[src/rtl/music_seq_ctrl_if.sv]
// Bundle of the sequencer's control, loader and note-RAM signals.
// The slave modport is the sequencer's view; master is the surrounding system.
interface music_seq_ctrl_if #(
  parameter int DATA_WDTH = 5,
  parameter int COL_BITS  = 8
);
  logic                 start;
  logic                 stop;
  logic [COL_BITS-1:0]  song_len;
  logic                 wr_req;
  logic [COL_BITS-1:0]  wr_addr;
  logic [DATA_WDTH-1:0] wr_data;
  logic                 wr_ack;
  logic [COL_BITS-1:0]  ram_addra;
  logic [DATA_WDTH-1:0] ram_dina;
  logic                 ram_wen;
  logic [COL_BITS-1:0]  ram_addrb;
  logic [DATA_WDTH-1:0] ram_doutb;
  logic [DATA_WDTH-1:0] note;
  logic                 note_valid;
  logic                 playing;
  logic                 done;

  modport master (
    output start, stop, song_len, wr_req, wr_addr, wr_data, ram_doutb,
    input  wr_ack, ram_addra, ram_dina, ram_wen, ram_addrb,
           note, note_valid, playing, done
  );

  modport slave (
    input  start, stop, song_len, wr_req, wr_addr, wr_data, ram_doutb,
    output wr_ack, ram_addra, ram_dina, ram_wen, ram_addrb,
           note, note_valid, playing, done
  );
endinterface

[src/rtl/music_seq_ctrl.sv]
// Note-RAM playback sequencer with loader write-port arbitration.
// Optional feature macro: MUSIC_LOOP_EN (endless looping playback).
module music_seq_ctrl #(
  parameter int DATA_WDTH = 5,
  parameter int COL       = 100,
  parameter int COL_BITS  = 8,
  parameter int BEAT_CNT  = 3000000,
  parameter int GAP_CNT   = 300000
) (
  input  logic             clk,
  input  logic             rst,
  music_seq_ctrl_if.slave  bus
);

  localparam int BEAT_W = $clog2(BEAT_CNT + 1);
  localparam int GAP_W  = (GAP_CNT > 0) ? $clog2(GAP_CNT + 1) : 1;
  localparam logic [BEAT_W-1:0]   BEAT_LOAD = BEAT_W'(BEAT_CNT - 1);
  localparam logic [GAP_W-1:0]    GAP_LOAD  = GAP_W'((GAP_CNT > 0) ? GAP_CNT - 1 : 0);
  localparam logic [COL_BITS-1:0] PTR_ONE   = COL_BITS'(1);
  // Longest song the RAM can actually hold at this address width
  localparam logic [COL_BITS-1:0] LEN_MAX   =
    COL_BITS'((COL >= (1 << COL_BITS)) ? (1 << COL_BITS) - 1 : COL);

  typedef enum logic [2:0] {
    S_IDLE,
    S_FETCH,
    S_LATCH,
    S_HOLD,
    S_GAP
  } state_t;

  state_t               r_state;
  logic [COL_BITS-1:0]  r_ptr;
  logic [COL_BITS-1:0]  r_len;
  logic [DATA_WDTH-1:0] r_note;
  logic [BEAT_W-1:0]    r_beat;
  logic [GAP_W-1:0]     r_gap;
  logic                 r_done;

  state_t               w_state_next;
  logic [COL_BITS-1:0]  w_ptr_next;
  logic [COL_BITS-1:0]  w_len_next;
  logic [DATA_WDTH-1:0] w_note_next;
  logic [BEAT_W-1:0]    w_beat_next;
  logic [GAP_W-1:0]     w_gap_next;
  logic                 w_done_next;
  logic                 w_adv;
  logic                 w_end;

  always_ff @(posedge clk or posedge rst) begin
    if (rst) begin
      r_state <= S_IDLE;
      r_ptr   <= '0;
      r_len   <= '0;
      r_note  <= '0;
      r_beat  <= '0;
      r_gap   <= '0;
      r_done  <= 1'b0;
    end else begin
      r_state <= w_state_next;
      r_ptr   <= w_ptr_next;
      r_len   <= w_len_next;
      r_note  <= w_note_next;
      r_beat  <= w_beat_next;
      r_gap   <= w_gap_next;
      r_done  <= w_done_next;
    end
  end

  always_comb begin
    w_state_next = r_state;
    w_ptr_next   = r_ptr;
    w_len_next   = r_len;
    w_note_next  = r_note;
    w_beat_next  = r_beat;
    w_gap_next   = r_gap;
    w_done_next  = 1'b0;
    w_adv        = 1'b0;
    w_end        = 1'b0;

    case (r_state)
      S_IDLE: begin
        if (bus.start) begin
          w_len_next = (bus.song_len > LEN_MAX) ? LEN_MAX : bus.song_len;
          w_ptr_next = '0;
          if (bus.song_len != '0) begin
            w_state_next = S_FETCH;
          end else begin
            w_done_next = 1'b1;
          end
        end
      end
      S_FETCH: begin
        w_state_next = S_LATCH;
      end
      S_LATCH: begin
        // All-ones code marks the end of the stored song and is never sounded
        if (&bus.ram_doutb) begin
          w_end = 1'b1;
        end else begin
          w_note_next  = bus.ram_doutb;
          w_beat_next  = BEAT_LOAD;
          w_state_next = S_HOLD;
        end
      end
      S_HOLD: begin
        if (r_beat == '0) begin
          if (GAP_CNT == 0) begin
            w_adv = 1'b1;
          end else begin
            w_gap_next   = GAP_LOAD;
            w_state_next = S_GAP;
          end
        end else begin
          w_beat_next = r_beat - 1'b1;
        end
      end
      S_GAP: begin
        if (r_gap == '0) begin
          w_adv = 1'b1;
        end else begin
          w_gap_next = r_gap - 1'b1;
        end
      end
      default: begin
        w_state_next = S_IDLE;
      end
    endcase

    if (w_adv) begin
      if (r_ptr == r_len - PTR_ONE) begin
        w_end = 1'b1;
      end else begin
        w_ptr_next   = r_ptr + PTR_ONE;
        w_state_next = S_FETCH;
      end
    end

    if (w_end) begin
      w_done_next = 1'b1;
      w_ptr_next  = '0;
`ifdef MUSIC_LOOP_EN
      w_state_next = S_FETCH;
`else
      w_state_next = S_IDLE;
`endif
    end

    // Abort dominates everything, including a coincident end of song
    if (bus.stop) begin
      w_state_next = S_IDLE;
      w_ptr_next   = '0;
      w_done_next  = 1'b0;
    end
  end

  assign bus.wr_ack     = bus.wr_req & (r_state != S_FETCH) & ~rst;
  assign bus.ram_wen    = bus.wr_ack;
  assign bus.ram_addra  = bus.wr_addr;
  assign bus.ram_dina   = bus.wr_data;
  assign bus.ram_addrb  = r_ptr;
  assign bus.note       = r_note;
  assign bus.note_valid = (r_state == S_HOLD) && (r_note != '0);
  assign bus.playing    = (r_state != S_IDLE);
  assign bus.done       = r_done;

endmodule

[src/flat_wrapper.sv]
// flat-port wrapper written by rule: the top's interface ports become plain ports
module music_seq_ctrl_flat 
#(
  parameter int DATA_WDTH = 5,
  parameter int COL       = 100,
  parameter int COL_BITS  = 8,
  parameter int BEAT_CNT  = 3000000,
  parameter int GAP_CNT   = 300000
)
  (clk, rst, bus_start, bus_stop, bus_song_len, bus_wr_req, bus_wr_addr, bus_wr_data, bus_ram_doutb, bus_wr_ack, bus_ram_addra, bus_ram_dina, bus_ram_wen, bus_ram_addrb, bus_note, bus_note_valid, bus_playing, bus_done);
  music_seq_ctrl_if #(.DATA_WDTH(DATA_WDTH), .COL_BITS(COL_BITS)) bus_i ();
  input  logic clk;
  input  logic rst;
  input wire logic [$bits(bus_i.start)-1:0] bus_start;
  input wire logic [$bits(bus_i.stop)-1:0] bus_stop;
  input wire logic [$bits(bus_i.song_len)-1:0] bus_song_len;
  input wire logic [$bits(bus_i.wr_req)-1:0] bus_wr_req;
  input wire logic [$bits(bus_i.wr_addr)-1:0] bus_wr_addr;
  input wire logic [$bits(bus_i.wr_data)-1:0] bus_wr_data;
  input wire logic [$bits(bus_i.ram_doutb)-1:0] bus_ram_doutb;
  output wire logic [$bits(bus_i.wr_ack)-1:0] bus_wr_ack;
  output wire logic [$bits(bus_i.ram_addra)-1:0] bus_ram_addra;
  output wire logic [$bits(bus_i.ram_dina)-1:0] bus_ram_dina;
  output wire logic [$bits(bus_i.ram_wen)-1:0] bus_ram_wen;
  output wire logic [$bits(bus_i.ram_addrb)-1:0] bus_ram_addrb;
  output wire logic [$bits(bus_i.note)-1:0] bus_note;
  output wire logic [$bits(bus_i.note_valid)-1:0] bus_note_valid;
  output wire logic [$bits(bus_i.playing)-1:0] bus_playing;
  output wire logic [$bits(bus_i.done)-1:0] bus_done;
  assign bus_i.start = bus_start;
  assign bus_i.stop = bus_stop;
  assign bus_i.song_len = bus_song_len;
  assign bus_i.wr_req = bus_wr_req;
  assign bus_i.wr_addr = bus_wr_addr;
  assign bus_i.wr_data = bus_wr_data;
  assign bus_i.ram_doutb = bus_ram_doutb;
  assign bus_wr_ack = bus_i.wr_ack;
  assign bus_ram_addra = bus_i.ram_addra;
  assign bus_ram_dina = bus_i.ram_dina;
  assign bus_ram_wen = bus_i.ram_wen;
  assign bus_ram_addrb = bus_i.ram_addrb;
  assign bus_note = bus_i.note;
  assign bus_note_valid = bus_i.note_valid;
  assign bus_playing = bus_i.playing;
  assign bus_done = bus_i.done;
  music_seq_ctrl #(.DATA_WDTH(DATA_WDTH), .COL(COL), .COL_BITS(COL_BITS), .BEAT_CNT(BEAT_CNT), .GAP_CNT(GAP_CNT)) u_core (.clk(clk), .rst(rst), .bus(bus_i));
endmodule
[config.mk]
export PLATFORM = ihp-sg13g2
export DESIGN_NAME = music_seq_ctrl_flat
export DESIGN_NICKNAME = d
export VERILOG_FILES = /design/src/rtl/music_seq_ctrl_if.sv /design/src/rtl/music_seq_ctrl.sv /design/src/flat_wrapper.sv
export SDC_FILE = /design/constraint.sdc
export NUM_CORES = 1
export LEC_CHECK = 0
export ABC_AREA = 1
export BUFFER_PORTS_ARGS = -buffer_cell sg13g2_buf_2
export CAP_MARGIN = 20
export CORE_ASPECT_RATIO = 0.6
export CORE_UTILIZATION = 57
export DETAILED_ROUTE_END_ITERATION = 10
export GPL_TIMING_DRIVEN = 0
export HOLD_SLACK_MARGIN = 0.02
export PLACE_DENSITY = 0.9
export SKIP_CTS_REPAIR_TIMING = 1
export SLEW_MARGIN = 30
export SYNTH_ARGS = -nofsm -noshare
export SYNTH_HDL_FRONTEND = slang
export SYNTH_SLANG_ARGS = --single-unit
[constraint.sdc]
create_clock -name clk -period 2.1 [get_ports clk]
set_input_delay 0.315 -clock clk [delete_from_list [all_inputs] [get_ports clk]]
set_output_delay 0.315 -clock clk [all_outputs]
set_load 0.02 [all_outputs]
[ihp-sg13g2_excerpts/config.mk]
# From ihp-sg13g2/config.mk (excerpt)
# A value set with ?= is a default, which the design's own settings replace.
export DONT_USE_CELLS += \
sg13g2_lgcp_1 \
sg13g2_sighold \
sg13g2_slgcp_1 \
sg13g2_dfrbp_2
export CORE_MARGIN ?= 17.5
export PLACE_DENSITY ?= 0.65
export MIN_ROUTING_LAYER    ?= Metal2
export MAX_ROUTING_LAYER    ?= Metal5
[ihp-sg13g2_excerpts/tech.lef]
# From ihp-sg13g2/lef/sg13g2_tech.lef (excerpt)
LAYER Metal1
  TYPE ROUTING ;
  DIRECTION HORIZONTAL ;
  PITCH 0.42 ;
  WIDTH 0.16 ;
END Metal1
LAYER Metal2
  TYPE ROUTING ;
  DIRECTION VERTICAL ;
  PITCH 0.48 ;
  WIDTH 0.20 ;
END Metal2
LAYER Metal3
  TYPE ROUTING ;
  DIRECTION HORIZONTAL ;
  PITCH 0.42 ;
  WIDTH 0.20 ;
END Metal3
LAYER Metal4
  TYPE ROUTING ;
  DIRECTION VERTICAL ;
  PITCH 0.48 ;
  WIDTH 0.20 ;
END Metal4
LAYER Metal5
  TYPE ROUTING ;
  DIRECTION HORIZONTAL ;
  PITCH 0.42 ;
  WIDTH 0.20 ;
END Metal5
# From ihp-sg13g2/lef/sg13g2_stdcell.lef (excerpt)
SITE CoreSite
  CLASS CORE ;
  SIZE 0.48 BY 3.78 ;
END CoreSite
[ihp-sg13g2_excerpts/setRC.tcl]
# From ihp-sg13g2/setRC.tcl (excerpt)
# kohm/um and pF/um, for estimates until the routed wires are extracted.
set_layer_rc -layer Metal2 -resistance 2.53519E-03 -capacitance 1.69121E-04
set_layer_rc -layer Metal3 -resistance 1.54329E-03 -capacitance 1.82832E-04
set_layer_rc -layer Metal4 -resistance 6.31424E-04 -capacitance 1.66454E-04
set_layer_rc -layer Metal5 -resistance 6.84051E-04 -capacitance 8.57431E-05
set_wire_rc -signal -resistance 2.07259E-03 -capacitance 1.73072E-04
set_wire_rc -clock -resistance 2.48603E-03 -capacitance 1.44812E-04
[ihp-sg13g2_excerpts/cells.lib]
/* Excerpt of the cell library that the flow read, with its values unchanged. It holds, for a
   selection of cell families, the type with the most total area after synthesis of the first run.
   It also covers part of the worst setup path after layout of the first run. Some of that path's
   arcs have their delay table, with only the index points near the path's slews and loads. The
   other tables are samples, cut to their first index points. Everything else is left out. */
/* ihp-sg13g2/lib/sg13g2_stdcell_typ_1p20V_25C.lib */
library (sg13g2_stdcell_typ_1p20V_25C) {
  delay_model : table_lookup;
  capacitive_load_unit (1,pf);
  leakage_power_unit : "1pW";
  time_unit : "1ns";
  voltage_unit : "1V";
  nom_temperature : 25;
  nom_voltage : 1.2;
  operating_conditions (sg13g2_stdcell_typ_1p20V_25C) {
    process : 1;
    temperature : 25;
    voltage : 1.2;
  }
  power_lut_template (POWER_7x7ds1) {
    variable_1 : input_transition_time;
    variable_2 : total_output_net_capacitance;
  }
  lu_table_template (TIMING_DELAY_7x7ds1) {
    variable_1 : input_net_transition;
    variable_2 : total_output_net_capacitance;
  }
  power_lut_template (passive_POWER_7x1ds1) {
    variable_1 : input_transition_time;
  }
  cell (sg13g2_buf_1) {
    area : 7.2576;
    pin (X) {
      direction : "output";
      function : "A";
      max_capacitance : 0.3;
      timing () {
        related_pin : "A";
        timing_sense : positive_unate;
        timing_type : combinational;
        cell_fall (TIMING_DELAY_7x7ds1) {
          index_1 ("0.0186, 0.0966, 0.174, 0.3294");
          index_2 ("0.001, 0.0234");
          values ( \
            "0.0526983, 0.107891", \
            "0.0854813, 0.142136", \
            "0.105421, 0.163464", \
            "0.132725, 0.194589" \
          );
        }
      }
    }
    pin (A) {
      direction : "input";
      capacitance : 0.00226339;
      rise_capacitance : 0.00229273;
      fall_capacitance : 0.00223405;
    }
  }
  cell (sg13g2_dfrbpq_1) {
    area : 48.9888;
    cell_leakage_power : 510.516;
    pin (Q) {
      direction : "output";
      function : "IQ";
      max_capacitance : 0.3;
    }
    pin (CLK) {
      direction : "input";
      capacitance : 0.00276968;
      rise_capacitance : 0.00296935;
      fall_capacitance : 0.00253673;
      internal_power () {
        rise_power (passive_POWER_7x1ds1) {
          index_1 ("0.0186, 0.0966, 0.174");
          values ( \
            "0.0110468, 0.0106605, 0.0106869" \
          );
        }
      }
    }
    pin (D) {
      direction : "input";
      capacitance : 0.00141962;
      rise_capacitance : 0.00140953;
      fall_capacitance : 0.00142972;
    }
    pin (RESET_B) {
      direction : "input";
      capacitance : 0.00508666;
      rise_capacitance : 0.00509659;
      fall_capacitance : 0.00507838;
    }
    ff (IQ,IQN) {
      clear : "RESET_B'";
      clocked_on : "CLK";
      next_state : "D";
    }
  }
  cell (sg13g2_dfrbpq_2) {
    area : 50.8032;
    pin (Q) {
      direction : "output";
      function : "IQ";
      max_capacitance : 0.6;
      timing () {
        related_pin : "CLK";
        timing_sense : non_unate;
        timing_type : rising_edge;
        cell_fall (TIMING_DELAY_7x7ds1) {
          index_1 ("0.0186, 0.0966, 0.174");
          index_2 ("0.001, 0.0468");
          values ( \
            "0.166796, 0.229169", \
            "0.204373, 0.266674", \
            "0.229688, 0.291984" \
          );
        }
      }
    }
    pin (CLK) {
      direction : "input";
      capacitance : 0.00277906;
      rise_capacitance : 0.00297907;
      fall_capacitance : 0.00254571;
    }
    pin (D) {
      direction : "input";
      capacitance : 0.00142328;
      rise_capacitance : 0.00141333;
      fall_capacitance : 0.00143324;
    }
    pin (RESET_B) {
      direction : "input";
      capacitance : 0.00513072;
      rise_capacitance : 0.00514108;
      fall_capacitance : 0.00512209;
    }
    ff (IQ,IQN) {
      clear : "RESET_B'";
      clocked_on : "CLK";
      next_state : "D";
    }
  }
  cell (sg13g2_inv_2) {
    area : 7.2576;
    pin (Y) {
      direction : "output";
      function : "!(A)";
      max_capacitance : 0.6;
      timing () {
        related_pin : "A";
        timing_sense : negative_unate;
        timing_type : combinational;
        cell_fall (TIMING_DELAY_7x7ds1) {
          index_1 ("0.0186, 0.0966, 0.174");
          index_2 ("0.001, 0.0468, 0.078");
          values ( \
            "0.0173028, 0.0716669, 0.106156", \
            "0.0342181, 0.117249, 0.15504", \
            "0.0429622, 0.15119, 0.195612" \
          );
        }
      }
    }
    pin (A) {
      direction : "input";
      capacitance : 0.00567488;
      rise_capacitance : 0.0057764;
      fall_capacitance : 0.00557335;
    }
  }
  cell (sg13g2_nand2_1) {
    area : 7.2576;
    cell_leakage_power : 81.2456;
    pin (Y) {
      direction : "output";
      function : "!(A*B)";
      max_capacitance : 0.3;
    }
    pin (A) {
      direction : "input";
      capacitance : 0.00288593;
      rise_capacitance : 0.00292764;
      fall_capacitance : 0.00284422;
    }
    pin (B) {
      direction : "input";
      capacitance : 0.00297812;
      rise_capacitance : 0.00309603;
      fall_capacitance : 0.0028602;
    }
  }
  cell (sg13g2_nand2_2) {
    area : 10.8864;
    pin (Y) {
      direction : "output";
      function : "!(A*B)";
      max_capacitance : 0.6;
      timing () {
        related_pin : "A";
        timing_sense : negative_unate;
        timing_type : combinational;
        cell_rise (TIMING_DELAY_7x7ds1) {
          index_1 ("0.0186, 0.0966");
          index_2 ("0.001, 0.0468");
          values ( \
            "0.0204448, 0.0866931", \
            "0.0389719, 0.129352" \
          );
        }
      }
    }
    pin (A) {
      direction : "input";
      capacitance : 0.00559162;
      rise_capacitance : 0.00568422;
      fall_capacitance : 0.00549903;
    }
    pin (B) {
      direction : "input";
      capacitance : 0.00571313;
      rise_capacitance : 0.00595231;
      fall_capacitance : 0.00547395;
    }
  }
  cell (sg13g2_nor2_2) {
    area : 10.8864;
    pin (Y) {
      direction : "output";
      function : "!(A+B)";
      max_capacitance : 0.3;
      timing () {
        related_pin : "A";
        timing_sense : negative_unate;
        timing_type : combinational;
        cell_rise (TIMING_DELAY_7x7ds1) {
          index_1 ("0.0186, 0.0966");
          index_2 ("0.001, 0.0234, 0.039, 0.0648");
          values ( \
            "0.0393946, 0.106203, 0.15156, 0.226241", \
            "0.0627281, 0.136898, 0.183051, 0.258155" \
          );
        }
      }
    }
    pin (A) {
      direction : "input";
      capacitance : 0.00580332;
      rise_capacitance : 0.0057576;
      fall_capacitance : 0.00584904;
    }
    pin (B) {
      direction : "input";
      capacitance : 0.00560432;
      rise_capacitance : 0.00575112;
      fall_capacitance : 0.00545751;
    }
  }
  cell (sg13g2_o21ai_1) {
    area : 9.072;
    cell_leakage_power : 126.64;
    pin (Y) {
      direction : "output";
      function : "!((A1+A2)*B1)";
      max_capacitance : 0.3;
      internal_power () {
        related_pin : "B1";
        rise_power (POWER_7x7ds1) {
          index_1 ("0.0186, 0.0966, 0.174");
          index_2 ("0.001, 0.0234, 0.039");
          values ( \
            "0.00172614, 0.00224959, 0.00224182", \
            "0.00156982, 0.00200902, 0.00204874", \
            "0.00172095, 0.00186158, 0.00200056" \
          );
        }
      }
    }
    pin (A1) {
      direction : "input";
      capacitance : 0.00337155;
      rise_capacitance : 0.00346418;
      fall_capacitance : 0.00327892;
    }
    pin (A2) {
      direction : "input";
      capacitance : 0.0033406;
      rise_capacitance : 0.00352754;
      fall_capacitance : 0.00315366;
    }
    pin (B1) {
      direction : "input";
      capacitance : 0.00320963;
      rise_capacitance : 0.00329962;
      fall_capacitance : 0.00311964;
    }
  }
}
## Word-level counts from Yosys, hierarchy flattened

Index checks and enable logic that the tools add are counted.

| storage, ports and cells | value |
|---|---|
| memory bits (writable) | 0 |
| bits in latches | 0 |
| word-level logic and storage cells | 73 |
| bits in read-only memories | 0 |
| register bits after elaboration | 66 |
| output and inout bits | 31 |
| input port bits | 31 |
| memories | 0 |

| cells by class | value |
|---|---|
| divide/modulo/power cells | 0 |
| bitwise operators | 4 |
| mux-type cells | 33 |
| add/subtract/negate cells | 4 |
| shift-type cells | 0 |
| equality and inequality tests | 10 |
| reductions and logical operators | 14 |
| order comparisons | 1 |
| multipliers | 0 |

Operator list:

| cell | count |
|---|---|
| 8-bit two-way mux | 7 |
| 22-bit two-way mux | 2 |
| 22-bit one-hot mux with 2 select lines | 1 |
| 19-bit two-way mux | 2 |
| 19-bit one-hot mux with 2 select lines | 1 |
| 3-bit two-way mux | 8 |
| 22-bit logical NOT | 1 |
| 22-bit by 1-bit subtractor with 22-bit output, second input constant | 1 |
| 19-bit logical NOT | 1 |
| 19-bit by 1-bit subtractor with 19-bit output, second input constant | 1 |
| 3-bit one-hot mux with 5 select lines | 1 |
| 1-bit two-way mux | 11 |
| 8-bit by 1-bit adder with 8-bit output, second input constant | 1 |
| 8-bit equality test | 1 |
| 8-bit by 7-bit greater-than comparator with 1-bit output, second input constant | 1 |
| 8-bit nonzero test | 1 |
| 8-bit by 1-bit subtractor with 8-bit output, second input constant | 1 |
| 3-bit by 2-bit equality test with 1-bit output, second input constant | 2 |
| 2-bit inequality test, second input constant | 3 |
| 3-bit AND reduction | 2 |
| 5-bit AND reduction | 1 |
| 5-bit nonzero test | 1 |
| 2-bit AND reduction | 2 |
| 2-bit nonzero test | 2 |
| 9 further kinds | 11 |

## Logic depth before layout (Yosys ltp)

Gate-level depths: netlist of the first run.

| logic depth | value |
|---|---|
| depth after elaboration | 8 |
| mapped depth | 22 |
| depth with buffers taken out | 22 |

## Worst setup path before layout of the first run

Ideal clock, no wire load.

| path | value |
|---|---|
| kind | register to register |
| start | register u_core.r_beat[0] |
| end | register u_core.r_gap[14] |
| path buffers | 1 |
| setup time | 126 ps |
| stages on the path, launching flop included | 23 |
| period minus slack after synthesis | 1,930 ps |
| data required time | 1,974 ps |
| slack | 170 ps |
| data arrival time | 1,804 ps |
| cells stage by stage | dfrbpq_1 nor3_2 nand2_2 nor2_2 nand2_2 nor2_2 nand2_2 nor2_2 nand2_2 nor2_2 inv_2 nor2_2 nand2_2 nor2_2 nand2_2 nor2_2 nand3_1 nand2_2 nand2_2 inv_4 buf_8 nand2_1 o21ai_1 |

| on the way | value |
|---|---|
| cells in the longest elaborated chain, start to end | 3 |

Ends and longest elaborated chain:

| element | line | text |
|---|---|---|
| start, declared | music_seq_ctrl.sv:36 | `logic [BEAT_W-1:0] r_beat;` |
| start signal, assigned | music_seq_ctrl.sv:64 | `r_beat <= w_beat_next;` |
| 22-bit logical NOT | music_seq_ctrl.sv:107 | `if (r_beat == '0) begin` |
| 2-bit by 1-bit inequality test with 1-bit output (no line) | n/a |  |
| 3-bit AND reduction (no line) | n/a |  |
| end signal, assigned | music_seq_ctrl.sv:65 | `r_gap <= w_gap_next;` |
| end, declared | music_seq_ctrl.sv:37 | `logic [GAP_W-1:0] r_gap;` |

No other way between the ends.
A chain may end at the register's enable or synchronous reset.

## Worst setup path after layout of the first run

| path | value |
|---|---|
| start | register u_core.r_beat[2] |
| end | register u_core.r_gap[17] |

The elaborated chain is that of the path after synthesis.

## Use of the excerpt's cells after synthesis of the first run

Cells by type:

| cell type | count | area (µm²) |
|---|---|---|
| dfrbpq_1 | 65 | 3,184.3 |
| o21ai_1 | 57 | 517.1 |
| nand2_1 | 66 | 479.0 |
| buf_1 | 19 | 137.9 |
| nand2_2 | 12 | 130.6 |
| nor2_2 | 9 | 98.0 |
| inv_2 | 2 | 14.5 |
| other types (22) | 230 | 1,939.2 |
| total | 460 | 6,500.6 |

## Slew, load and delay along the final worst setup path of the first run

With extracted wires. A load is pins plus wire; the timer also models wire resistance, so a delay can differ from the table's value at that load.

| start of the path | value |
|---|---|
| kind | register to register |
| clock arrival at the launching flip-flop | 0.3387 ns |

Arcs:

| cell type | pins | transitions | wire delay to the input (ns) | input slew (ns) | fanout | output load (pF) | cell delay (ns) | arrival at the output (ns) |
|---|---|---|---|---|---|---|---|---|
| dfrbpq_2 | CLK to Q | rise to fall | 0.0000 | 0.0343 | 2 | 0.0110 | 0.1880 | 0.5267 |
| nor3_2 | A to Y | fall to rise | 0.0002 | 0.0305 | 3 | 0.0167 | 0.1440 | 0.6708 |
| nand2_2 | B to Y | rise to fall | 0.0002 | 0.1384 | 2 | 0.0133 | 0.0974 | 0.7685 |
| nor2_2 | A to Y | fall to rise | 0.0002 | 0.0615 | 4 | 0.0184 | 0.1071 | 0.8757 |
| nand2_2 | A to Y | rise to fall | 0.0002 | 0.0935 | 2 | 0.0110 | 0.0741 | 0.9500 |
| nor2_2 | A to Y | fall to rise | 0.0001 | 0.0551 | 4 | 0.0243 | 0.1231 | 1.0731 |
| nand2_2 | A to Y | rise to fall | 0.0006 | 0.1175 | 2 | 0.0160 | 0.0935 | 1.1672 |
| nor2_2 | A to Y | fall to rise | 0.0002 | 0.0722 | 3 | 0.0219 | 0.1224 | 1.2897 |
| nand2_2 | B to Y | rise to fall | 0.0002 | 0.1090 | 3 | 0.0169 | 0.0996 | 1.3896 |
| nor2_2 | A to Y | fall to rise | 0.0002 | 0.0683 | 3 | 0.0154 | 0.1002 | 1.4900 |
| inv_2 | A to Y | rise to fall | 0.0002 | 0.0825 | 4 | 0.0167 | 0.0577 | 1.5479 |
| nor2_2 | A to Y | fall to rise | 0.0001 | 0.0416 | 4 | 0.0190 | 0.1018 | 1.6498 |
| nand2_2 | A to Y | rise to fall | 0.0002 | 0.1010 | 3 | 0.0211 | 0.1028 | 1.7528 |
| nor2_2 | A to Y | fall to rise | 0.0004 | 0.0839 | 2 | 0.0121 | 0.0949 | 1.8482 |
| nand2_2 | A to Y | rise to fall | 0.0001 | 0.0743 | 2 | 0.0121 | 0.0705 | 1.9188 |
| nor2_2 | A to Y | fall to rise | 0.0002 | 0.0549 | 4 | 0.0196 | 0.1084 | 2.0274 |
| nand3_1 | C to Y | rise to fall | 0.0002 | 0.0999 | 1 | 0.0073 | 0.1232 | 2.1508 |
| nand2_2 | A to Y | fall to rise | 0.0001 | 0.0880 | 3 | 0.0176 | 0.0687 | 2.2196 |
| nand2_2 | B to Y | rise to fall | 0.0001 | 0.0714 | 4 | 0.0296 | 0.1170 | 2.3366 |
| buf_1 | A to X | fall to fall | 0.0004 | 0.1057 | 2 | 0.0061 | 0.1009 | 2.4379 |
| buf_1 | A to X | fall to fall | 0.0000 | 0.0308 | 1 | 0.0087 | 0.0768 | 2.5147 |
| o21ai_1 | A2 to Y | fall to rise | 0.0001 | 0.0359 | 1 | 0.0037 | 0.0841 | 2.5989 |
| nand2b_1 | B to Y | rise to fall | 0.0000 | 0.0751 | 1 | 0.0070 | 0.0825 | 2.6814 |

| at the end point | value |
|---|---|
| data arrival time | 2.6815 ns |
| data required time | 2.3139 ns |
| slack | -0.3676 ns |

==> impl_metrics.env, run 1 <==
export IMPL_required_ns=2.31
export IMPL_cts_clk_slew_worst_paths_ns=0.03
export IMPL_cts_root_buf="buf_4"
export IMPL_layout_setup_ws_ns=-0.3676
export IMPL_dp_hpwl_um=10070
export IMPL_totalWireLength_um=15080
export IMPL_seq_power_share_pct=55.0
export IMPL_place_ws_ns=-0.4975
export IMPL_layout_min_cycle_time_ns=2.468
export IMPL_p_clk_share_pct=24.5
export IMPL_synth_flop_cell="dfrbpq_1"
export IMPL_io_pins=62
export IMPL_yosysUniqueCellTypes=29
export IMPL_synthTopCellsByArea="dfrbpq_1 (49%), o21ai_1 (8.0%), nand2_1 (7.4%)"
export IMPL_drv_cap=0
export IMPL_synthCells=460
export IMPL_synth_most_common_cell="inv_1"
export IMPL_power_switching_share_pct=25.08
export IMPL_reg2regPathDepth=22
export IMPL_ys_ff_latch=65
export IMPL_slowest_stage="dfrbpq_2"
export IMPL_drt_iter0_markers=280
export IMPL_rows=21
export IMPL_synth_top_area_share_pct=48.98
export IMPL_grt_max_degree=17
export IMPL_viasPerCell=6.224
export IMPL_highest_layer="Metal5"
export IMPL_syn_area_per_cell_um2=14.13
export IMPL_wl_per_cell_um=24.67
export IMPL_port_buffers=48
export IMPL_drv_slew=0
export IMPL_syn_nets=491
export IMPL_routed_wl_metal3_um=6584
export IMPL_crit_path_cell_trace="nor3_2 -> nand2_2 -> nor2_2 -> nand2_2 -> nor2_2 -> nand2_2 -> nor2_2 -> nand2_2 -> nor2_2 -> inv_2 -> nor2_2 -> nand2_2 -> nor2_2 -> nand2_2 -> nor2_2 -> nand3_1 -> nand2_2 -> nand2_2 -> buf_1 -> buf_1 -> o21ai_1 -> nand2b_1"
export IMPL_clock_latency_ns=0.34
export IMPL_dieWidth_um=172.9
export IMPL_area_delta_synth_final_pct=26.51
export IMPL_initial_utilization_pct=59.66
export IMPL_grt_overflow=0
export IMPL_p_per_area_nw_per_um2=486.0
export IMPL_pwr_share_comb_pct=20.5
export IMPL_hold_path_startpoint="bus_stop"
export IMPL_cts_buffer_depth=2
export IMPL_n_tap_cell=0
export IMPL_p_total_mw=3.997
export IMPL_relSlewSlack_pct=73.54
export IMPL_layout_nets=629
export IMPL_drive_above_1_share_pct=22.26
export IMPL_end_kind="register"
export IMPL_drc_errors=0
export IMPL_ant_nets=0
export IMPL_worst_path_buf_inv=3
export IMPL_diodes=0
export IMPL_final_setup_skew_ns=0.005911
export IMPL_worst_hold_path_endpoint="u_core.bus.done"
export IMPL_dieHeight_um=117.7
export IMPL_slowest_delay_ns=0.19
export IMPL_gp_congestion=0.5587
export IMPL_grt_pass1_vias=3472
export IMPL_firstDrtPassIters=5
export IMPL_r2r_slack_ns=-0.37
export IMPL_power_switching_mw=1.003
export IMPL_internal_power_mw=2.994
export IMPL_setup_violations=53
export IMPL_seq_area_frac_synth_pct=48.98
export IMPL_globalRouteTotalUtil_pct=8.945
export IMPL_worst_path_max_fanout=4
export IMPL_wl_metal2_um=7123
export IMPL_core_um2=10900
export IMPL_critPathLaunchType="register"
export IMPL_rr_endpoint="u_core.r_gap[17]"
export IMPL_max_freq_ghz=0.4053
export IMPL_fin_crit_sh_pct=117.5
export IMPL_yosysTopAreaCell="dfrbpq_1"
export IMPL_crit_type="reg2reg"
export IMPL_violations="max-fanout violations, negative setup slack"
export IMPL_ys_warn_count=1
export IMPL_cts_tree="done"
export IMPL_grt_pass1_wl_um=21220
export IMPL_crit_path_frequent_cell="nand2_2"
export IMPL_hold_viol_final=0
export IMPL_tightest_slew_ns=0.6636
export IMPL_hold_depth=2
export IMPL_die_area_um2=20350
export IMPL_cp_top_family="simple AND/OR/NAND/NOR gates"
export IMPL_num_vias=3803
export IMPL_synth_cell_area_um2=6501
export IMPL_antenna_found_initial=0
export IMPL_rsz0062_at_grt="true"
export IMPL_reg2reg_from="u_core.r_beat[2]"
export IMPL_drv_fanout=1
export IMPL_final_setup_tns_ns=-14.75
export IMPL_numCtsBuffers=17
export IMPL_crit_arrival_ns=2.68
export IMPL_cts_sinks=65
export IMPL_synthTopCellsByCount="inv_1 (74), nand2_1 (66), dfrbpq_1 (65)"
export IMPL_dr_wl_metal4_um=1321
export IMPL_irDropWorstVdd_uv=4937
export IMPL_cts_max_level=4
export IMPL_outcome="complete, but fails checks"
export IMPL_leakage_nw=232.9
export IMPL_hold_path_class="in2reg"
## worst max-delay path by stage
stage | start | to | slack, ns | cells past startpoint
2_1_floorplan | u_core.r_beat[0] | u_core.r_gap[14] | 0.17 | 22
3_3_place_gp | u_core.r_gap[0] | u_core.bus.ram_addrb[1] | -0.17 | 12
3_5_place_dp | u_core.r_gap[0] | u_core.r_gap[10] | -0.50 | 15
4_1_cts | u_core.r_beat[0] | u_core.r_gap[14] | -0.55 | 23
5_1_grt | u_core.r_beat[2] | u_core.r_beat[20] | -0.51 | 22
6_report | u_core.r_beat[2] | u_core.r_gap[17] | -0.37 | 22
## cell usage in the layout (no fill, tap or decap), drive strengths merged
| master | synthesis | final |
|---|---|---|
| buf | 22 | 158 |
| inv | 77 | 92 |
| nand2 | 78 | 78 |
| dfrbpq | 65 | 65 |
| o21ai | 57 | 57 |
| nor2 | 45 | 45 |
| a21oi | 23 | 23 |
| nand3 | 21 | 21 |
| nor3 | 19 | 19 |
| a22oi | 10 | 10 |
| nand2b | 9 | 9 |
| xnor2 | 8 | 8 |
| nand4 | 6 | 6 |
| nor2b | 4 | 4 |
| nor4 | 4 | 4 |
| and2 | 3 | 3 |
| xor2 | 3 | 3 |
| a21o | 2 | 2 |
| mux2 | 1 | 1 |
| a221oi | 1 | 1 |
| and4 | 1 | 1 |
| nand3b | 1 | 1 |
## routing by layer
layer   track usage (%)  vias to the layer above
Metal5                0                        -
Metal1                -                     1822
Metal4           0.3865                        9
Metal2            22.01                     1732
Metal3            14.42                      240
## area by class of cell
| type | instances | area (um2) |
|---|---|---|
| buffer | 22 | 226.8 |
| clock buffer | 17 | 391.9 |
| clock inverter | 15 | 81.65 |
| fill | 434 | 2673 |
| inverter | 77 | 442.7 |
| multi-input combinational | 296 | 2765 |
| sequential | 65 | 3192 |
| timing repair buffer | 119 | 1125 |
## registers in the layout, indices dropped and copies added, names as in the netlist
name and count:
u_core.r_beat 22, u_core.r_gap 19, u_core.bus.ram_addrb 8, u_core.r_len 7, u_core.bus.note 5, u_core.r_state 3, u_core.bus.done 1
## power groups by stage
| stage | clock network (mW) | registers (mW) | logic, mW |
|---|---|---|---|
| 2_1_floorplan | 0 | 2.19 | 0.441 |
| 3_3_place_gp | 0 | 2.19 | 0.605 |
| 3_5_place_dp | 0 | 2.20 | 0.667 |
| 4_1_cts | 0.975 | 2.19 | 0.672 |
| 5_1_grt | 1.03 | 2.22 | 0.900 |
| 6_report | 0.978 | 2.20 | 0.819 |
## stage by stage
stage,util [%],hold WS (ns),instances,instance area (um2)
2_1_floorplan,-,0.2673,460,6501
3_3_place_gp,63.65,0.2802,508,6936
3_5_place_dp,64.99,0.2868,528,7082
4_1_cts,69.33,0.1250,560,7555
5_1_grt,75.47,0.1330,611,8225
6_report,75.47,0.1466,611,8225
## logic make-up (layout without fill, tap and decap cells)
kind of cell,count (synthesis),count (layout),share of synthesized area (%)
AND/OR/NAND/NOR,191,191,25.26
buffers and inverters,99,250,9.574
AO/OA/AOI/OAI,93,93,13.45
multiplexers,1,1,0.2791
flip-flops,65,65,48.98
XOR/XNOR,11,11,2.456
Note: power is estimated with default switching activity, not from simulation.
==> run 2, diff against run 1 <==
Settings changed: RECOVER_POWER from default to 25.
==> run 2 against run 1 <==
Compared with the run above:
- the flow still finishes with violations (max-fanout violations, negative setup slack)
- highest routed layer unchanged
- critical path type unchanged
- worst setup slack gained 0.0031 ns
- largest cell class unchanged
- power about the same
- utilization barely moved
- design area hardly changed
==> impl_metrics.env, run 2 (synthesis results as in run 1) <==
export IMPL_outcome="complete, but fails checks"
export IMPL_violations="max-fanout violations, negative setup slack"
export IMPL_hold_path_class="in2reg"
export IMPL_ant_nets=0
export IMPL_num_vias=3792
export IMPL_n_fill_cell=435
export IMPL_leakage_nw=232.8
export IMPL_initial_utilization_pct=59.66
export IMPL_totalWireLength_um=15090
export IMPL_die_area_um2=20350
export IMPL_grt_pass1_vias=3472
export IMPL_p_per_area_nw_per_um2=486.0
export IMPL_final_setup_skew_ns=0.005736
export IMPL_cts_tree="done"
export IMPL_rsz0062_at_grt="true"
export IMPL_drv_slew=0
export IMPL_dieWidth_um=172.9
export IMPL_end_kind="register"
export IMPL_critPathLaunchType="register"
export IMPL_stdcell_area_um2=8223
export IMPL_gp_congestion=0.5587
export IMPL_grt_max_degree=17
export IMPL_n_tap_cell=0
export IMPL_clock_latency_ns=0.34
export IMPL_area_delta_synth_final_pct=26.49
export IMPL_cts_max_level=4
export IMPL_cts_sinks=65
export IMPL_cts_clk_slew_worst_paths_ns=0.03
export IMPL_drive_above_1_share_pct=22.09
export IMPL_drv_cap=0
export IMPL_rows=21
export IMPL_firstDrtPassIters=5
export IMPL_layout_common_cells="inv_1 (85), buf_1 (76), dfrbpq_1 (61), nand2_1 (57), o21ai_1 (57)"
export IMPL_tightest_slew_ns=0.6373
export IMPL_drv_fanout=1
export IMPL_irDropWorstVdd_uv=4937
export IMPL_cts_buffer_depth=2
export IMPL_required_ns=2.31
export IMPL_diodes=0
export IMPL_hold_viol_final=0
export IMPL_cts_root_buf="buf_4"
export IMPL_globalRouteTotalUtil_pct=8.945
export IMPL_relSlewSlack_pct=74.58
export IMPL_final_common_cell="inv_1"
export IMPL_holdWs_ns=0.1487
export IMPL_largest_reg_flops=22
export IMPL_placed_cell_area_um2=7082
export IMPL_top_register="u_core.r_beat"
export IMPL_core_um2=10900
export IMPL_grt_pass1_wl_um=21220
export IMPL_numCtsBuffers=17
export IMPL_wl_per_cell_um=24.69
export IMPL_layout_nets=629
export IMPL_dp_hpwl_um=10070
export IMPL_drc_errors=0
export IMPL_layout_min_cycle_time_ns=2.464
export IMPL_max_freq_ghz=0.4058
export IMPL_setup_violations=53
export IMPL_layout_setup_ws_ns=-0.3644
export IMPL_io_pins=62
export IMPL_worst_path_max_fanout=4
export IMPL_fin_crit_sh_pct=117.4
export IMPL_crit_type="reg2reg"
export IMPL_crit_arrival_ns=2.68
export IMPL_dieHeight_um=117.7
export IMPL_viasPerCell=6.206
export IMPL_grt_overflow=0
export IMPL_drt_iter0_markers=257
export IMPL_port_buffers=48
export IMPL_antenna_found_initial=0
[run 2: changes by cell type in the layout (fill, tap and decap cells not counted)]
cell,before,now
buf_2,53,52
buf_1,75,76
[run 2: path summary, 6_finish.rpt]
check / start / endpoint / slack, ns / cells past startpoint
max: u_core.r_beat[2] / u_core.r_gap[17] / -0.36 / 22
min: bus_stop / u_core.bus.done / 0.15 / 2
max reg2reg: u_core.r_beat[2] / u_core.r_gap[17] / -0.36 / 22
min reg2reg: u_core.r_gap[18] / u_core.r_gap[18] / 0.30 / 2
max in group asynchronous: rst / u_core.r_gap[6] / 1.13 / 5
min in group asynchronous: rst / u_core.r_len[6] / 0.40 / 3
[run 2: metrics by stage]
step	util [%]	TNS, ns	instances	setup WS (ns)	power [mW]
2_1_floorplan	-	0	460	0.1697	2.631
3_3_place_gp	63.65	-6.029	508	-0.1654	2.796
3_5_place_dp	64.99	-15.87	528	-0.4975	2.866
4_1_cts	69.33	-18.27	560	-0.5467	3.833
5_1_grt	75.46	-23.21	611	-0.5095	4.153
6_report	75.46	-14.81	611	-0.3644	3.997
[run 2: cell type report]
type                            instances  area (um2)  area share (%)
Buffer                                 22       226.8           2.758
Sequential cell                        65        3192           38.81
Multi-Input combinational cell        296        2765           33.63
Clock buffer                           17       391.9           4.766
Clock inverter                         15       81.65          0.9929
Inverter                               77       442.7           5.384
Timing Repair Buffer                  119        1123           13.66
[run 2: power breakdown]
part	switching [mW]	internal [mW]	total, mW
clock network	0.382	0.595	0.978
logic	0.479	0.340	0.819
registers	0.142	2.06	2.20
[run 2: per-layer routing]
layer | up-vias | track usage, % | routed length [um]
Metal2 | 1730 | 22.01 | 7104
Metal3 | 234 | 14.42 | 6556
Metal1 | 1819 | - | -
Metal4 | 9 | 0.3865 | 1356
Metal5 | - | 0 | 68
[run 2: critical path, stage by stage (launching register included)]
cell and delay, ns:
dfrbpq_2 0.19, nor3_2 0.15, nand2_2 0.10, nor2_2 0.11, nand2_2 0.07, nor2_2 0.12, nand2_2 0.09, nor2_2 0.12
nand2_2 0.10, nor2_2 0.10, inv_2 0.06, nor2_2 0.10, nand2_2 0.10, nor2_2 0.09, nand2_2 0.07, nor2_2 0.11
nand3_1 0.12, nand2_2 0.07, nand2_2 0.12, buf_1 0.10, buf_1 0.08, o21ai_1 0.08, nand2b_1 0.08
==> run 3, diff against run 2 <==
Settings changed: ABC_AREA 1 to default, GPL_ROUTABILITY_DRIVEN from default to 0, SETUP_SLACK_MARGIN from default to 0.5.
==> run 3 against run 2 <==
Compared with the run above:
- the run ends with max-fanout violations unresolved
- clock skew decreased by 0.0013 ns
- sequential power decreased by 19%
- utilization decreased by 0.061 points
- critical path depth decreased by 13
- cell count decreased by 7.2%
- worst setup slack improved by 0.71 ns
- sequential share of layout area decreased by 0.13 points
- hold slack got worse by 0.0019 ns
- synthesized cell count decreased by 8.9%
- combinational power decreased by 63%
- design area increased by 0.62%
- critical path type is now in2out
==> impl_metrics.env, run 3 <==
export IMPL_fin_crit_sh_pct=83.68
export IMPL_regArea_um2=3201
export IMPL_core_um2=10970
export IMPL_synth_most_common_cell="dfrbpq_1"
export IMPL_setup_violations=0
export IMPL_p_clk_share_pct=31.9
export IMPL_syn_area_per_cell_um2=15.71
export IMPL_multi_input_area_um2=2930
export IMPL_drv_cap=0
export IMPL_outcome="complete, but fails checks"
export IMPL_yosysTopAreaCell="dfrbpq_1"
export IMPL_io_pins=62
export IMPL_grt_overflow=0
export IMPL_grt_busiest_layer="Metal2"
export IMPL_globalRouteTotalUtil_pct=8.962
export IMPL_final_setup_tns_ns=0
export IMPL_irDropWorstVdd_uv=5222
export IMPL_synth_top_area_share_pct=48.36
export IMPL_crit_start="rst"
export IMPL_numCtsBuffers=17
export IMPL_cts_buffer_depth=2
export IMPL_rr_endpoint="u_core.r_gap[16]"
export IMPL_crit_arrival_ns=1.44
export IMPL_cts_clk_slew_worst_paths_ns=0.04
export IMPL_place_ws_ns=0.08905
export IMPL_placed_cell_area_um2=7178
export IMPL_cts_sinks=65
export IMPL_p_per_area_nw_per_um2=370.9
export IMPL_syn_nets=450
export IMPL_rsz0062_at_grt="true"
export IMPL_seq_area_frac_synth_pct=48.36
export IMPL_final_common_cell="buf_1"
export IMPL_end_kind="output port"
export IMPL_routed_wl_metal3_um=6540
export IMPL_hold_viol_final=0
export IMPL_power_switching_mw=0.6162
export IMPL_clock_latency_ns=0.33
export IMPL_crit_type="in2out"
export IMPL_r2r_slack_ns=0.41
export IMPL_wl_metal2_um=7668
export IMPL_antenna_found_initial=0
export IMPL_dp_hpwl_um=10280
export IMPL_port_buffers=48
export IMPL_holdWs_ns=0.1468
export IMPL_synth_cell_area_um2=6584
export IMPL_drive_above_1_share_pct=21.34
export IMPL_layout_nets=585
export IMPL_dr_wl_metal4_um=1097
export IMPL_leakage_nw=238.1
export IMPL_stdcell_area_um2=8274
export IMPL_final_setup_skew_ns=0.004424
export IMPL_synthCells=419
export IMPL_reg2regPathDepth=12
export IMPL_area_delta_synth_final_pct=25.65
export IMPL_ys_ff_latch=65
export IMPL_cts_root_buf="buf_4"
export IMPL_num_vias=3662
export IMPL_tightest_slew_ns=0.3460
export IMPL_dieWidth_um=173.8
export IMPL_power_switching_share_pct=20.08
export IMPL_metal2_usage_pct=22.15
export IMPL_totalWireLength_um=15310
export IMPL_seq_power_share_pct=58.2
export IMPL_viasPerCell=6.459
export IMPL_ant_nets=0
export IMPL_drv_fanout=1
export IMPL_largest_reg_flops=22
export IMPL_worst_path_max_fanout=8
export IMPL_max_freq_ghz=0.5691
export IMPL_required_ns=1.78
export IMPL_dieHeight_um=118.3
export IMPL_wl_per_cell_um=27.00
export IMPL_synthTopCellsByArea="dfrbpq_1 (48%), o21ai_1 (8.0%), nor3_1 (3.6%)"
export IMPL_initial_utilization_pct=60.00
export IMPL_final_core_util_pct=75.40
export IMPL_ys_warn_count=1
export IMPL_layout_min_cycle_time_ns=1.757
export IMPL_critPathCapture="bus_wr_ack"
export IMPL_relSlewSlack_pct=86.20
export IMPL_die_area_um2=20550
export IMPL_n_fill_cell=433
export IMPL_cts_tree="done"
export IMPL_critPathLaunchType="input port"
export IMPL_firstDrtPassIters=4
export IMPL_synthTopCellsByCount="dfrbpq_1 (65), o21ai_1 (58), inv_1 (41)"
export IMPL_grt_use_metal3_pct=14.55
export IMPL_layout_common_cells="buf_1 (76), o21ai_1 (58), inv_1 (56), dfrbpq_1 (56), buf_2 (54)"
export IMPL_grt_pass1_vias=3347
export IMPL_top_register="u_core.r_beat"
export IMPL_grt_max_degree=17
export IMPL_drv_slew=0
export IMPL_grt_pass1_wl_um=21410
export IMPL_internal_power_mw=2.452
export IMPL_hold_path_class="in2reg"
export IMPL_synth_flop_cell="dfrbpq_1"
export IMPL_yosysUniqueCellTypes=34
export IMPL_drt_iter0_markers=241
export IMPL_diodes=0
export IMPL_drc_errors=0
export IMPL_gr_usage_metal4_pct=0.1355
export IMPL_reg2reg_from="u_core.r_gap[1]"
export IMPL_n_tap_cell=0
export IMPL_pwr_share_comb_pct=9.9
export IMPL_layout_setup_ws_ns=0.3428
export IMPL_cts_max_level=4
export IMPL_violations="max-fanout violations"
export IMPL_rows=21
==> run 3: cell types whose count changed after synthesis, moves of 9 or more <==
cell | previous run | this run
nand2_2 | 12 | 3
nand3_1 | 21 | 9
nand2_1 | 66 | 22
nor3_1 | 15 | 26
inv_1 | 74 | 41
==> run 3: through the flow <==
| step | power (mW) | instances |
|---|---|---|
| 6_report | 3.068 | 567 |
| 5_1_grt | 3.165 | 567 |
| 4_1_cts | 3.030 | 520 |
| 3_5_place_dp | 2.066 | 488 |
| 3_3_place_gp | 2.042 | 467 |
| 2_1_floorplan | 1.947 | 419 |
==> run 3: final cells by class <==
| class | instances | share of cell area [%] |
|---|---|---|
| flip-flops and latches | 65 | 38.68 |
| multi-input cells | 284 | 35.42 |
| repair buffers | 116 | 13.53 |
| clock buffers | 17 | 4.737 |
| plain buffers | 29 | 3.947 |
| inverters | 41 | 2.697 |
| clock inverters | 15 | 0.9868 |
==> run 3: critical path, cell delays in order <==
cell and delay, ns:
buf_2 0.06, inv_1 0.06, buf_1 0.23, buf_8 0.16, buf_1 0.21, nand2_1 0.10
a21oi_1 0.12, buf_1 0.11, buf_2 0.10
==> run 3: how the worst min path moves through the flow <==
stage	startpoint	endpoint	slack (ns)	cells after the start
floorplan	u_core.r_beat[8]	u_core.r_beat[8]	0.27	2
global placement	u_core.r_gap[8]	u_core.r_gap[8]	0.28	1
detailed placement	u_core.bus.note[4]	u_core.bus.note[4]	0.29	2
CTS	bus_stop	u_core.r_state[2]	0.13	2
global route	bus_stop	u_core.r_state[2]	0.12	2
finish	bus_stop	u_core.r_state[2]	0.15	2
==> run 3: logic make-up after synthesis <==
kind of cell | share of synthesized area (%)
AND/OR/NAND/NOR | 23.53
multiplexers | 1.378
buffers and inverters | 7.854
AO/OA/AOI/OAI | 16.00
flip-flops | 48.36
XOR/XNOR | 2.866
==> run 3: routing by layer <==
| layer | vias to the layer above | share of wire, % |
|---|---|---|
| Metal2 | 1695 | 50 |
| Metal4 | 2 | 7.2 |
| Metal1 | 1771 | - |
| Metal3 | 194 | 43 |
| Metal5 | - | 0.013 |
==> run 3: power by group through the flow <==
stage | registers, mW | logic, mW | clock network (mW)
detailed placement | 1.80 | 0.268 | 0
global route | 1.79 | 0.334 | 1.04
global placement | 1.79 | 0.248 | 0
finish | 1.79 | 0.305 | 0.978
floorplan | 1.80 | 0.144 | 0
CTS | 1.78 | 0.269 | 0.978
